--- config.mk ---
export PLATFORM = asap7
export DESIGN_NAME = conditional_flags_unit
export DESIGN_NICKNAME = d
export VERILOG_FILES = /design/src/rtl/cu_pkg.sv /design/src/rtl/condition_checker.sv /design/src/rtl/conditional_flags_unit.sv
export SDC_FILE = /design/constraint.sdc
export NUM_CORES = 1
export LEC_CHECK = 0
export BUFFER_PORTS_ARGS = -buffer_cell BUFx2_ASAP7_75t_R
export CAP_MARGIN = 20
export CORE_AREA = 1 1 5.1 5.3
export CORNER = BC
export CTS_CLUSTER_DIAMETER = 5
export CTS_CLUSTER_SIZE = 24
export DETAILED_ROUTE_END_ITERATION = 8
export DIE_AREA = 0 0 6.1 6.3
export HOLD_SLACK_MARGIN = 15.0
export PLACE_DENSITY = 0.82
export SLEW_MARGIN = 20
export SYNTH_ARGS = -nofsm -noshare
export SYNTH_HDL_FRONTEND = slang
export SYNTH_SLANG_ARGS = --single-unit
export TNS_END_PERCENT = 5
--- constraint.sdc ---
# times in ps, capacitances in fF
create_clock -name clk -period 410 [get_ports clk]
set_input_delay 41 -clock clk [delete_from_list [all_inputs] [get_ports clk]]
set_output_delay 41 -clock clk [all_outputs]
set_load 1 [all_outputs]
--- src/rtl/cu_pkg.sv ---
// -----------------------------------------------------------------------------
// cu_pkg
//   Shared definitions for the control unit's conditional-execution logic.
//   - cond_t    : ARM-style condition codes carried in instruction bits [31:28]
//   - flags_t   : architectural NZCV flag register layout
//   - FLAGW_*   : bit positions inside the decoder's 2-bit flag_w field
// -----------------------------------------------------------------------------
package cu_pkg;

  // Condition field encodings. 4'b1111 is not named; it is treated like AL.
  typedef enum logic [3:0] {
    COND_EQ = 4'b0000,  // Z set
    COND_NE = 4'b0001,  // Z clear
    COND_CS = 4'b0010,  // C set (unsigned higher or same)
    COND_CC = 4'b0011,  // C clear (unsigned lower)
    COND_MI = 4'b0100,  // N set (negative)
    COND_PL = 4'b0101,  // N clear (positive or zero)
    COND_VS = 4'b0110,  // V set (overflow)
    COND_VC = 4'b0111,  // V clear
    COND_HI = 4'b1000,  // C set and Z clear
    COND_LS = 4'b1001,  // C clear or Z set
    COND_GE = 4'b1010,  // N == V
    COND_LT = 4'b1011,  // N != V
    COND_GT = 4'b1100,  // Z clear and N == V
    COND_LE = 4'b1101,  // Z set or N != V
    COND_AL = 4'b1110   // always
  } cond_t;

  // Field order matches the {N,Z,C,V} packing used on every 4-bit flag bus.
  typedef struct packed {
    logic n;
    logic z;
    logic c;
    logic v;
  } flags_t;

  // flag_w bit that enables the N,Z half / the C,V half of the update.
  localparam int FLAGW_NZ = 1;
  localparam int FLAGW_CV = 0;

endpackage : cu_pkg

--- src/rtl/condition_checker.sv ---
// -----------------------------------------------------------------------------
// condition_checker
//   Purely combinational evaluation of an instruction's condition field against
//   the currently held NZCV flags.
//
// Ports
//   cond     in  4  instruction condition field
//   flags    in  4  held flags {n,z,c,v}
//   cond_ex  out 1  1 when the instruction is allowed to execute
// -----------------------------------------------------------------------------
module condition_checker
  import cu_pkg::*;
(
  input  logic [3:0] cond,
  input  flags_t     flags,
  output logic       cond_ex
);

  logic n_eq_v;

  assign n_eq_v = (flags.n == flags.v);

  always_comb begin
    // NOTE: a default assignment ahead of the case keeps this block free of
    // inferred latches even if an arm is ever left without an assignment.
    cond_ex = 1'b1;
    unique case (cond)
      COND_EQ: cond_ex = flags.z;
      COND_NE: cond_ex = ~flags.z;
      COND_CS: cond_ex = flags.c;
      COND_CC: cond_ex = ~flags.c;
      COND_MI: cond_ex = flags.n;
      COND_PL: cond_ex = ~flags.n;
      COND_VS: cond_ex = flags.v;
      COND_VC: cond_ex = ~flags.v;
      COND_HI: cond_ex = flags.c & ~flags.z;
      COND_LS: cond_ex = ~flags.c | flags.z;
      COND_GE: cond_ex = n_eq_v;
      COND_LT: cond_ex = ~n_eq_v;
      COND_GT: cond_ex = ~flags.z & n_eq_v;
      COND_LE: cond_ex = flags.z | ~n_eq_v;
      // AL, the unnamed 4'b1111 and any unknown encoding all execute, so an
      // X on cond never turns into an X on the write enables.
      default: cond_ex = 1'b1;
    endcase
  end

endmodule : condition_checker

--- src/rtl/conditional_flags_unit.sv ---
// -----------------------------------------------------------------------------
// conditional_flags_unit
//   Owner of the architectural NZCV flags. Evaluates the current instruction's
//   condition against the held flags, gates the decoder's write enables with the
//   result, updates the flags from the ALU when the instruction executes, and
//   keeps a registered copy of the condition result for multicycle sequencing.
//
// Parameters
//   RESET_FLAGS  {N,Z,C,V} loaded on reset
//
// Ports
//   clk          in   1  system clock, rising edge
//   rst_n        in   1  asynchronous, active-low reset
//   en           in   1  0 = hold flags and cond_ex_q
//   flush        in   1  kill current instruction (clears cond_ex_q, no flag update)
//   instr_valid  in   1  current instruction is valid
//   cond         in   4  instruction condition field
//   flag_w       in   2  [1] update N,Z; [0] update C,V
//   alu_flags    in   4  {N,Z,C,V} produced by the ALU
//   pcs          in   1  decoder: instruction writes PC
//   reg_w        in   1  decoder: instruction writes register file
//   mem_w        in   1  decoder: instruction writes memory
//   no_write     in   1  decoder: compare-type op, suppress register write
//   flags        out  4  registered {N,Z,C,V}
//   cond_ex      out  1  condition result on the current (pre-update) flags
//   cond_ex_q    out  1  registered qualified condition result
//   pc_src       out  1  gated pcs
//   reg_write    out  1  gated reg_w
//   mem_write    out  1  gated mem_w
// -----------------------------------------------------------------------------
module conditional_flags_unit
  import cu_pkg::*;
#(
  parameter logic [3:0] RESET_FLAGS = 4'b0000
) (
  input  logic       clk,
  input  logic       rst_n,
  input  logic       en,
  input  logic       flush,
  input  logic       instr_valid,
  input  logic [3:0] cond,
  input  logic [1:0] flag_w,
  input  logic [3:0] alu_flags,
  input  logic       pcs,
  input  logic       reg_w,
  input  logic       mem_w,
  input  logic       no_write,
  output logic [3:0] flags,
  output logic       cond_ex,
  output logic       cond_ex_q,
  output logic       pc_src,
  output logic       reg_write,
  output logic       mem_write
);

  flags_t flags_q;
  flags_t alu_f;
  logic   go;

  assign alu_f = flags_t'(alu_flags);

  condition_checker u_condition_checker (
    .cond    (cond),
    .flags   (flags_q),
    .cond_ex (cond_ex)
  );

  // An instruction "goes" when it is valid, not being killed and its condition
  // passes on the flags as they stand before this cycle's update.
  assign go = instr_valid & ~flush & cond_ex;

  assign pc_src    = pcs & go;
  assign reg_write = reg_w & ~no_write & go;
  assign mem_write = mem_w & go;
  assign flags     = flags_q;

  // Flag register. go already excludes flush, so a killed instruction can never
  // touch the flags; each half is written independently and otherwise holds.
  always_ff @(posedge clk or negedge rst_n) begin
    if (!rst_n) begin
      flags_q <= flags_t'(RESET_FLAGS);
    end else if (en && go) begin
      // NOTE: non-blocking assignments here so that cond_ex, computed from
      // flags_q in the same cycle, sees the old flags; the new value is
      // visible only after the edge.
      if (flag_w[FLAGW_NZ]) begin
        flags_q.n <= alu_f.n;
        flags_q.z <= alu_f.z;
      end
      if (flag_w[FLAGW_CV]) begin
        flags_q.c <= alu_f.c;
        flags_q.v <= alu_f.v;
      end
    end
  end

  // Registered condition result. flush wins over a stall so that a killed
  // instruction never leaves a stale "executing" marker behind.
  always_ff @(posedge clk or negedge rst_n) begin
    if (!rst_n) begin
      cond_ex_q <= 1'b0;
    end else if (flush) begin
      cond_ex_q <= 1'b0;
    end else if (en) begin
      cond_ex_q <= instr_valid & cond_ex;
    end
  end

endmodule : conditional_flags_unit

=== Word-level counts from Yosys, hierarchy flattened ===
Cells that the tools add are included.
Widths: inputs -> output; s select.

* Flip-flop bits (word level): 5
* Input port bits: 19
* Output and inout port bits: 9
* Word-level logic and storage cells: 45

* Equal/unequal tests: 14
* Mux-type cells: 3
* Bitwise operators: 18
* Reduce and logical (&&, ||, !) cells: 5

{| class="wikitable"
|+ Operator list
! operator !! count
|-
| $eq 4x4->1 const B || 6
|-
| $eq 4x3->1 const B || 4
|-
| $pmux 1 s14 || 1
|-
| $and 1x1->1 || 9
|-
| $eq 4x2->1 const B || 2
|-
| $not 1->1 || 7
|-
| $eq 4x1->1 const B || 1
|-
| $logic_not 4->1 || 1
|-
| $reduce_and 2->1 || 2
|-
| $mux 1 || 2
|-
| $or 1x1->1 || 2
|-
| $reduce_bool 2->1 || 1
|-
| $eq 1x1->1 || 1
|-
| $logic_and 1x1->1 || 1
|}

=== Logic depth before layout (Yosys ltp) ===
Gate-level depths: netlist of the first run.

* Depth after elaboration: 7
* Gate-level depth with buffers: 7
* Depth with buffers taken out: 6

=== Cells and area by module ===
A second synthesis of the first run with hierarchy kept.

* Cell total of the unflattened synthesis: 57
* Area, all modules: 6.576 um2

{| class="wikitable"
|+ By module, submodules not included
! module !! instances !! cells each !! area each (um2) !! seq. area each (um2)
|-
| conditional_flags_unit || 1 || 35 || 4.272 || 1.895
|-
| condition_checker || 1 || 22 || 2.304 || 0.000
|}

=== Worst setup path after synthesis of the first run ===
No wires, ideal clock.

* Path kind: reg-to-output
* Start point: reg flags_q, in the netlist flags[3]
* End point: out reg_write
* Data arrival time: 178.0 ps
* Path slack: 191.0 ps
* Cell stages (with the launch flop): 8
* Path buffers: 1
* Path through: DFFASRHQNx1 -> XOR2x1 -> XNOR2x1 -> AND4x1 -> AO221x1 -> BUFx6f -> NOR3x2 -> AND3x2

* Word-level cells in the longest chain between the ends: 6

{| class="wikitable"
|+ Ends and longest elaborated chain
! element !! RTL line !! text
|-
| start, declared || conditional_flags_unit.sv:56 || <nowiki>flags_t flags_q;</nowiki>
|-
| start signal, assigned || conditional_flags_unit.sv:81 || <nowiki>flags_q <= flags_t'(RESET_FLAGS);</nowiki>
|-
| $eq 1x1->1 || condition_checker.sv:21 || <nowiki>assign n_eq_v = (flags.n == flags.v);</nowiki>
|-
| $not 1->1 || condition_checker.sv:39, condition_checker.sv:41 ||
|-
| $or 1x1->1 || condition_checker.sv:41 || <nowiki>COND_LE: cond_ex = flags.z | ~n_eq_v;</nowiki>
|-
| $pmux 1 s14 * || condition_checker.sv:27 || <nowiki>unique case (cond)</nowiki>
|-
| $and 1x1->1 * || conditional_flags_unit.sv:70 || <nowiki>assign go = instr_valid & ~flush & cond_ex;</nowiki>
|-
| $and 1x1->1 * || conditional_flags_unit.sv:73 || <nowiki>assign reg_write = reg_w & ~no_write & go;</nowiki>
|-
| end, declared || conditional_flags_unit.sv:52 || <nowiki>output logic reg_write,</nowiki>
|}

Every way passes the cells marked *; elsewhere a longest branch is shown, timed or not.

=== Final worst setup path of the first run ===
* Start point: reg flags_q, in the netlist flags[3]
* End point: out pc_src

* Word-level cells in the longest chain between the ends: 6

{| class="wikitable"
|+ Ends and longest elaborated chain
! element !! RTL line !! text
|-
| $eq 1x1->1 || condition_checker.sv:21 ||
|-
| $not 1->1 || condition_checker.sv:39, condition_checker.sv:41 ||
|-
| $or 1x1->1 || condition_checker.sv:41 ||
|-
| $pmux 1 s14 * || condition_checker.sv:27 ||
|-
| $and 1x1->1 * || conditional_flags_unit.sv:70 ||
|-
| $and 1x1->1 * || conditional_flags_unit.sv:72 || <nowiki>assign pc_src = pcs & go;</nowiki>
|-
| end, declared || conditional_flags_unit.sv:51 || <nowiki>output logic pc_src,</nowiki>
|}

Marked as above.

==> results of run 1 <==
## cell usage after synthesis (all sizes together)
cell type,number
XNOR2,3
NAND3,1
BUF,2
DFFASRHQN,5
XOR2,1
OAI21,1
NAND2,2
OA31,4
INV,16
AO21,6
AO221,1
OR3,2
NOR2,3
AND3,1
AOI21,3
TIEHI,1
OA21,1
AND2,4
NOR3,3
AND4,2
## report_power, final
part	switching (uW)	internal [uW]	leakage, uW	total (uW)
Sequential	7.15	25.1	0.000600	32.2
Clock	7.41	12.8	0.000174	20.2
Combinational	29.9	35.7	0.00473	65.6
Total	44.5	73.6	0.00550	118
## cell families (layout without fill, tap and decap cells)
family          count (synthesis)  count (layout)  share of synthesized area (%)
other cells                     1               5                          0.556
buf+inv                        18              48                           13.0
compound gates                 16              16                           27.0
xor+xnor                        4               4                           8.89
simple gates                   18              18                           26.5
flops                           5               5                           24.1
## worst paths after layout
| path | depth (start not counted) | endpoint | slack [ps] | start |
|---|---|---|---|---|
| min reg2reg | 2 | flags[1]$_DFFE_PN0P_ | 58 | flags[1]$_DFFE_PN0P_ |
| max reg2reg | 6 | flags[2]$_DFFE_PN0P_ | 183 | flags[3]$_DFFE_PN0P_ |
| max in group asynchronous | 2 | flags[0]$_DFFE_PN0P_ | 378 | rst_n |
| min in group clk | 3 | flags[3]$_DFFE_PN0P_ | 26 | alu_flags[3] |
| min | 2 | flags[3]$_DFFE_PN0P_ | 21 | rst_n |
| max | 7 | pc_src | 125 | flags[3]$_DFFE_PN0P_ |
## sequential cells by signal, summed over array words and instances (netlist names)
| register | count |
|---|---|
| cond_ex_q | 1 |
| flags | 4 |
## what timing repair did
action / 4_1_cts / 5_1_grt
setup endpoints to repair: 0 / 0
hold buffers: 1 / 0
endpoints found under the hold margin: 5 / 0
setup buffers: 0 / 0
## through the flow
| stage | setup WS, ps | power [uW] |
|---|---|---|
| floorplan | 191 | 85.5 |
| global placement | 155 | 97.8 |
| detailed placement | 153 | 98.4 |
| CTS | 124 | 119 |
| global route | 115 | 123 |
| finish | 125 | 118 |
## layer usage
metal | part of all wire, % | vias to the layer above | global-route usage, %
M1 | - | 254 | -
M2 | 29 | 306 | 9.20
M3 | 45 | 40 | 9.36
M4 | 12 | 17 | 2.18
M5 | 12 | 0 | 5.33
M6 | 0 | 0 | 0
M7 | 0 | - | 0
## layout make-up
class,instances,area (um^2)
inverters,16,0.729
repair buffers,28,2.04
fillers,102,5.44
well taps,30,0.875
flip-flops and latches,5,1.90
clock buffers,4,0.292
tie cells,5,0.219
multi-input cells,38,4.91
==> results by group, run 1 <==
Synthesis
  – Avg Cell Area, Syn: 0.127 um^2
  – Top-area cell type share of the netlist area: roughly 24%
  – Yosys cell types: 24
  – Post-Syn Instances: 62
  – Mapped Area: 7.87 um^2
  – Most area-hungry cell type in the Yosys netlist: DFFASRHQNx1
  – Main area contributors after synthesis: DFFASRHQNx1, OA31x2, INVx1, XNOR2x1, AO21x1
  – Sequential area share after synthesis: between 20% and 30%
  – Yosys warns: 1
  – FF+latch count, synth: 5

CTS
  – PostCTS Resize Cnt: 0
  – H-tree depth: 1
  – CTS tree: done
  – Max Root-Sink Buffers: 2
  – Root Driver: BUFx2
  – CTS Sinks: 5
  – TritonCTS buffer count: 3
  – Worst skew pair latency: between 20 and 30 ps
  – Clk slew on worst S/H paths: 9 ps

Cells and area
  – Most common cell after layout, fill and taps aside: BUFx2
  – Area delta synth->final: 39.3%
  – Fin util: 66.8%
  – Most frequent cells in the layout: BUFx2, INVx1, AO21x1, DFFASRHQNx1, TIEHIx1
  – # diodes: 0
  – Final cell count without fillers: 126
  – Final nets: 116
  – Finished layout cell area: 11.0 um^2
  – Share of post-route cells with drive strength above 1: 47.9%

Place
  – Port bufs: 27
  – Dpl cells: approximately 120
  – Final Wtd Congestion: 0.493
  – HPWL Detailed: 134 um
  – Cell Area, Placed: 10.6 um^2

Floorplanning
  – Die height: between 6 and 7 um
  – Die X: 6.10 um
  – FP Rows: 15
  – DIE AREA: 38.4 um^2
  – Io pins: 28
  – CORE AREA: ~16 um^2
  – Initial Utilization: ~48%

STA
  – Min cycle time layout: 285 ps
  – Worst slew margin: 75.9%
  – Worst slew pin tran: 77.2 ps
  – Fmax: 3510 MHz
  – Final period util: 69.6%
  – Final hold vios: 0
  – RSZ-0062 raised after global routing: false
  – Final setup fails: 0
  – Fin Clk Skew: 1.06 ps
  – Hold Slack: 21.0 ps
  – Setup_tns: 0 ps
  – Max-slew violations: 0

Routing
  – Avg Vias per Cell: 4.90
  – Avg WL per Cell: 1.18 um
  – Overall routed net length: 149 um
  – DRC viols: 0
  – Wl on M2: 43 um
  – Vias post-DR: slightly above 600
  – M3 wire len: 67 um
  – Final ANT Viol Nets: 0
  – DR iter-0 viols: 12
  – M4 Routed Length: about 18 um
  – Pre-antenna DRT Iters: 2

Critical path
  – Max Fanout on Critical Path: 8
  – Crit path max-delay family: simple AND/OR/NAND/NOR gates
  – Startpoint Class: flop
  – Slowest CP cell: AND4x1
  – Critical-path cell list: XOR2x1, OAI21x1, AO21x1, AND4x1, NOR3x2, AND2x2, BUFx2
  – CP Capture Type: primary output
  – WP data required: 369 ps
  – Slowest stage delay, CP: 53 ps
  – Arr. time, crit path: 244 ps
  – Crit path kind: flop to primary output
  – CP bufs+invs: 1

Power
  – Leak pwr: 0.00550 uW
  – Peak supply drop: about 2.2 mV
  – PwrDens: roughly 11000 nW/um^2

Global routing
  – Total GRT Usage: 5.24%
  – Pin count of the biggest net entering global routing: 9
  – First-pass GRT wire length: between 200 and 300 um
  – Total gr overflow: 0
  – Vias in the first global route: about 680

Min path
  – Hold Path Class: primary input to asynchronous set/reset pin

Job
  – Max-Cap Viols: 0

Run status
  – Status: finished, final reports clean
No activity file was read; power rests on OpenSTA's default activity.
==> inputs of run 2 (changes only) <==
--- a/config.mk
+++ b/config.mk
@@ -7,14 +7,14 @@
 export LEC_CHECK = 0
 export BUFFER_PORTS_ARGS = -buffer_cell BUFx2_ASAP7_75t_R
 export CAP_MARGIN = 20
-export CORE_AREA = 1 1 5.1 5.3
+export CORE_MARGIN = 1
+export CORE_UTILIZATION = 42
 export CORNER = BC
 export CTS_CLUSTER_DIAMETER = 5
 export CTS_CLUSTER_SIZE = 24
 export DETAILED_ROUTE_END_ITERATION = 8
-export DIE_AREA = 0 0 6.1 6.3
 export HOLD_SLACK_MARGIN = 15.0
-export PLACE_DENSITY = 0.82
+export PLACE_DENSITY = 0.76
 export SLEW_MARGIN = 20
 export SYNTH_ARGS = -nofsm -noshare
 export SYNTH_HDL_FRONTEND = slang
==> constraint.sdc (replaced) <==
# times in ps, capacitances in fF
create_clock -name clk -period 231 [get_ports clk]
set_input_delay 23.1 -clock clk [delete_from_list [all_inputs] [get_ports clk]]
set_output_delay 23.1 -clock clk [all_outputs]
set_load 1 [all_outputs]
==> results by group, run 2 (synthesis results as in run 1) <==
Cells and area
  – Area delta synth->final: 51.5%
  – # diodes: 0 (unchanged)
  – Most common cell after layout, fill and taps aside: BUFx2
  – Max reg flops: 4 (unchanged)
  – Share of post-route cells with drive strength above 1: 55.7% (+7.7 points)
  – Final cell count without fillers: 136 (+7.9%)
  – Final nets: 126 (+8.6%)
  – Most frequent cells in the layout: BUFx2, INVx1
  – Filler cells: 114 (+12%)
  – Finished layout cell area: 11.9 um^2 (+8.8%)

Critical path
  – Max Fanout on Critical Path: 4 (-4)
  – Startpoint Class: flop
  – Reg2Reg Setup Slack: 16 ps (-167 ps)
  – Crit path to: reg_write
  – R2R depth: 8 (+2)
  – Crit path from: flags[0]$_DFFE_PN0P_
  – Slowest stage delay, CP: 52 ps (about the same)
  – Crit path kind: flop to primary output
  – WP data required: 208 ps (-161 ps)
  – CP Capture Type: primary output
  – Slowest CP cell: DFFASRHQNx1
  – Arr. time, crit path: 213 ps (-31 ps)
  – Crit path max-delay family: flip-flops
  – FF-to-FF Start: flags[0]$_DFFE_PN0P_
  – Critical R2R Capture: flags[0]$_DFFE_PN0P_
  – CP bufs+invs: 1 (unchanged)
  – Crit path depth: 7 (unchanged)
  – Critical-path cell list: XOR2x1, XNOR2x1, AND4x1, AO221x2, NOR3x2, AND3x2, BUFx3

Run status
  – Failing checks: negative setup slack
  – Status: finished, violations left

Place
  – Cell Area, Placed: 10.8 um^2 (+1.7%)
  – HPWL Detailed: 139 um (+4.0%)
  – Port bufs: 27 (unchanged)
  – Post-Place Setup Slack: 12.5 ps (-140 ps)
  – Dpl cells: 123 (+1.7%)
  – Final Wtd Congestion: 0.480 (-2.5%)

CTS
  – H-tree depth: 1 (unchanged)
  – Root Driver: BUFx2
  – CTS tree: done
  – Max Root-Sink Buffers: 2 (unchanged)
  – TritonCTS buffer count: 3 (unchanged)
  – CTS Sinks: 5 (unchanged)
  – Worst skew pair latency: 26 ps (about the same)
  – Clk slew on worst S/H paths: 9 ps (about the same)

Global routing
  – Total GRT Usage: 5.43% (+0.18 points)
  – First-pass GRT wire length: 277 um (+8.6%)
  – Pin count of the biggest net entering global routing: 8 (-1)
  – Total gr overflow: 0 (unchanged)
  – Vias in the first global route: 735 (+8.7%)

Routing
  – Avg Vias per Cell: 5.01 (+2.3%)
  – Overall routed net length: 167 um (+12%)
  – Pre-antenna DRT Iters: 2 (unchanged)
  – DR iter-0 viols: 2 (-10)
  – Avg WL per Cell: 1.23 um (+3.8%)
  – Wl on M2: 55 um (+28%)
  – Final ANT Viol Nets: 0 (unchanged)
  – M4 Routed Length: 12 um (-33%)
  – DRC viols: 0 (unchanged)
  – M3 wire len: 80 um (+19%)
  – Vias post-DR: 681 (+10%)

STA
  – Fmax: 4230 MHz
  – Min cycle time layout: 236 ps
  – Max-slew violations: 0 (unchanged)
  – Final hold vios: 0 (unchanged)
  – Hold Slack: 19.8 ps (-1.15 ps)
  – Worst slew margin: 89.1% (+13 points)
  – Final period util: 102%
  – Worst slew pin tran: 34.7 ps (-42.5 ps)
  – Final setup fails: 4 (+4)
  – Worst Slack Setup Final: -5.17 ps (-130 ps)
  – Fin Clk Skew: 1.15 ps (+0.0871 ps)
  – RSZ-0062 raised after global routing: true

Power
  – Leak pwr: 0.00628 uW (+14%)
  – Peak supply drop: 4.92 mV (+130%)
  – Overall power: 227 uW (+92%)
  – PwrDens: 19000 nW/um^2 (+77%)

Floorplanning
  – Die X: 6.33 um (+3.8%)
  – Initial Utilization: 45.6% (-2.4 points)
  – CORE AREA: 17.3 um^2 (+5.3%)
  – DIE AREA: 40.1 um^2 (+4.2%)
  – FP Rows: 15 (unchanged)
  – Die height: 6.33 um (+0.46%)
  – Io pins: 28 (unchanged)

Job
  – Max-Cap Viols: 0 (unchanged)

Min path
  – Hold-critical path depth: 3
  – Hold Path Class: primary input to flop
[run 2: cell count changes in the layout (fill, tap and decap cells not counted)]
cell | before | now
BUFx3 | 0 | 5
BUFx2 | 32 | 36
AND4x1 | 2 | 1
AND4x2 | 0 | 1
AO221x1 | 1 | 0
AO221x2 | 0 | 1
BUFx6f | 0 | 1
NOR2x1 | 3 | 2
NOR2x2 | 0 | 1
[run 2: repair_timing]
action / CTS / global route
pin swaps: 6 / 1
setup buffers: 2 / 0
endpoints found under the hold margin: 9 / 0
hold buffers: 7 / 0
gates resized for setup: 4 / 3
endpoints found under the setup margin: 4 / 4
[run 2: worst min path at each step]
stage                            start                     to  slack [ps]
after detailed placement         rst_n   flags[1]$_DFFE_PN0P_          25
after global routing      alu_flags[3]   flags[3]$_DFFE_PN0P_          20
after CTS                           en  cond_ex_q$_DFFE_PN0P_          20
final                               en  cond_ex_q$_DFFE_PN0P_          20
after global placement           rst_n  cond_ex_q$_DFFE_PN0P_          24
after floorplan                  rst_n  cond_ex_q$_DFFE_PN0P_           6
[run 2: stage by stage]
step	utilization [%]	TNS, ps
4_1_cts	68.4	-15.0
2_1_floorplan	-	0
3_5_place_dp	62.4	0
6_report	69.0	-12.5
5_1_grt	69.0	-33.2
3_3_place_gp	62.4	0
[run 2: report_power, final]
group          total, uW  internal, uW  leakage, uW  switching, uW
Sequential          56.9          44.5     0.000600           12.5
Clock               36.1          22.7     0.000174           13.4
Combinational        134          75.2      0.00551           58.5
[run 2: worst reg2reg max path: cells and delay by family, from the launching register on]
kind | cells | stage delay (ps)
and+or+nand+nor | 2 | 44
AOI/OAI and AO/OA | 3 | 42
xor gates and xnor gates | 1 | 26
DFF | 1 | 52
buffers and inverters | 2 | 38
[run 2: layer usage]
metal / GRT usage, % / share of wire (%)
M5: 5.16 / 10
M4: 1.86 / 7.2
M3: 10.6 / 48
M6: 0 / 0
M7: 0 / 0
M2: 9.30 / 33
[run 2: final cells by class]
type	count	area, um^2	share of cell area (%)
multi-input combinational	38	5.00	41.9
sequential	5	1.90	15.9
tie	5	0.219	1.83
timing repair buffer	38	2.92	24.4
tap	30	0.875	7.33
clock buffer	4	0.292	2.44
inverter	16	0.729	6.11
==> inputs of run 3 (changes only) <==
--- a/config.mk
+++ b/config.mk
@@ -14,6 +14,7 @@
 export CTS_CLUSTER_SIZE = 24
 export DETAILED_ROUTE_END_ITERATION = 8
 export HOLD_SLACK_MARGIN = 15.0
+export MAX_ROUTING_LAYER = M5
 export PLACE_DENSITY = 0.76
 export SLEW_MARGIN = 20
 export SYNTH_ARGS = -nofsm -noshare
==> results by group, run 3 (synthesis results as in run 1) <==
CTS
  – H-tree depth: 1 (unchanged)
  – CTS Sinks: 5 (unchanged)
  – CTS tree: done
  – Max Root-Sink Buffers: 2 (unchanged)
  – Worst skew pair latency: 28 ps (about the same)
  – Root Driver: BUFx2
  – TritonCTS buffer count: 3 (unchanged)
  – Clk slew on worst S/H paths: 12 ps (+2 ps)

Place
  – Final Wtd Congestion: 0.512 (+6.5%)
  – HPWL Detailed: 144 um (+3.5%)
  – Port bufs: 27 (unchanged)
  – Dpl cells: 123 (unchanged)
  – Cell Area, Placed: 10.8 um^2 (unchanged)

Global routing
  – Total GRT Usage: 8.05% (+2.6 points)
  – First-pass GRT wire length: 307 um (+11%)
  – Pin count of the biggest net entering global routing: 8 (unchanged)
  – Vias in the first global route: 724 (-1.5%)
  – Total gr overflow: 0 (unchanged)

Cells and area
  – Finished layout cell area: 12.3 um^2 (+2.9%)
  – Most common cell after layout, fill and taps aside: BUFx2
  – Share of post-route cells with drive strength above 1: 56.5% (+0.82 points)
  – # diodes: 0 (unchanged)
  – Final cell count without fillers: 138 (+1.5%)
  – Area occupied by multi-input gates: 5.00 um^2 (unchanged)
  – Register area: 1.90 um^2 (unchanged)
  – Most frequent cells in the layout: BUFx2, INVx1, BUFx3
  – Filler cells: 94 (-18%)
  – Fin util: 71.1% (+2.0 points)
  – Area delta synth->final: 55.9%
  – Max reg flops: 4 (unchanged)
  – Final nets: 128 (+1.6%)

Routing
  – DRC viols: 0 (unchanged)
  – Avg Vias per Cell: 4.96 (-0.87%)
  – Pre-antenna DRT Iters: 2 (unchanged)
  – Vias post-DR: 685 (+0.59%)
  – Overall routed net length: 190 um (+14%)
  – Avg WL per Cell: 1.38 um (+12%)
  – Final ANT Viol Nets: 0 (unchanged)
  – DR iter-0 viols: 9 (+7)

STA
  – Min cycle time layout: 237 ps (+0.568 ps)
  – Final period util: 102% (+0.25 points)
  – Setup_tns: -16.2 ps (-3.70 ps)
  – Worst Slack Setup Final: -5.74 ps (-0.568 ps)
  – Max-slew violations: 0 (unchanged)
  – Fmax: 4220 MHz (-0.24%)
  – Final setup fails: 3 (-1)
  – RSZ-0062 raised after global routing: true
  – Final hold vios: 0 (unchanged)
  – Hold Slack: 17.7 ps (-2.12 ps)
  – Fin Clk Skew: 2.00 ps (+0.856 ps)
  – Worst slew margin: 89.5% (+0.31 points)
  – Worst slew pin tran: 33.7 ps (-0.993 ps)

Power
  – Peak supply drop: 6.36 mV (+29%)
  – Leak pwr: 0.00663 uW (+5.5%)
  – PwrDens: 21300 nW/um^2 (+12%)

Run status
  – Failing checks: negative setup slack
  – Status: finished, violations left

Critical path
  – WP data required: 208 ps (about the same)
  – Crit path kind: flop to primary output
  – CP Capture Type: primary output
  – Startpoint Class: flop
  – Reg2Reg Setup Slack: 15 ps (about the same)
  – Max Fanout on Critical Path: 4 (unchanged)
  – Arr. time, crit path: 214 ps (about the same)

Floorplanning
  – Die height: 6.33 um (unchanged)
  – CORE AREA: 17.3 um^2 (unchanged)
  – Io pins: 28 (unchanged)
  – DIE AREA: 40.1 um^2 (unchanged)
  – Initial Utilization: 45.6% (unchanged)
  – Die X: 6.33 um (unchanged)
  – FP Rows: 15 (unchanged)

Min path
  – Hold Path Class: primary input to flop

Job
  – Max-Cap Viols: 0 (unchanged)
==> run 3: cell types whose count changed in the layout (fill, tap and decap cells not counted) <==
cell | before | now
BUFx3 | 5 | 8
BUFx12 | 0 | 1
BUFx2 | 36 | 34
==> run 3: path summary, 6_finish.rpt <==
| check | from | cells past startpoint | to |
|---|---|---|---|
| setup / recovery | flags[0]$_DFFE_PN0P_ | 7 | reg_write |
| max in group asynchronous | rst_n | 4 | flags[2]$_DFFE_PN0P_ |
| hold / removal | en | 3 | cond_ex_q$_DFFE_PN0P_ |
| min in group asynchronous | rst_n | 4 | cond_ex_q$_DFFE_PN0P_ |
| hold reg to reg | flags[1]$_DFFE_PN0P_ | 2 | flags[1]$_DFFE_PN0P_ |
| setup reg to reg | flags[0]$_DFFE_PN0P_ | 8 | flags[0]$_DFFE_PN0P_ |
==> run 3: per-layer routing <==
layer / GRT usage [%] / vias to the layer above / wire length [um]
M3: 12.8 / 46 / 98
M7: - / - / 0
M5: 5.37 / 0 / 18
M6: - / 0 / 0
M2: 10.6 / 343 / 61
M1: - / 280 / -
M4: 1.55 / 16 / 12
==> run 3: power by group <==
part           total [uW]  switching [uW]  internal, uW
Sequential           56.4            12.1          44.4
Clock                62.8            16.7          46.2
Combinational         142            61.0          80.9
==> run 3: metrics by stage <==
step | setup slack, ps | total power (uW)
2_1_floorplan | 29.9 | 152
3_5_place_dp | 12.3 | 179
3_3_place_gp | 14.1 | 178
5_1_grt | -10.1 | 268
4_1_cts | -4.34 | 254
6_report | -5.74 | 261
==> run 3: critical path: stages (launching register included) <==
cell and delay, ps:
DFFASRHQNx1 50, XOR2x1 27, XNOR2x1 18, AND4x1 12, AO221x2 31, NOR3x2 13
AND3x2 21, BUFx3 12
==> run 3: repair_timing <==
item,in CTS,in global routing
pin swaps,5,0
endpoints found under the hold margin,9,0
setup buffers,3,1
hold buffers,7,0
gates resized for setup,4,3
setup endpoints to repair,4,4
==> run 3: final cells by class <==
cell class              instances  area share [%]
multi-input cells              38            40.7
repair buffers                 40            25.3
flip-flops and latches          5            15.4
well taps                      30            7.13
inverters                      16            5.94
clock buffers                   4            3.68
tie cells                       5            1.78
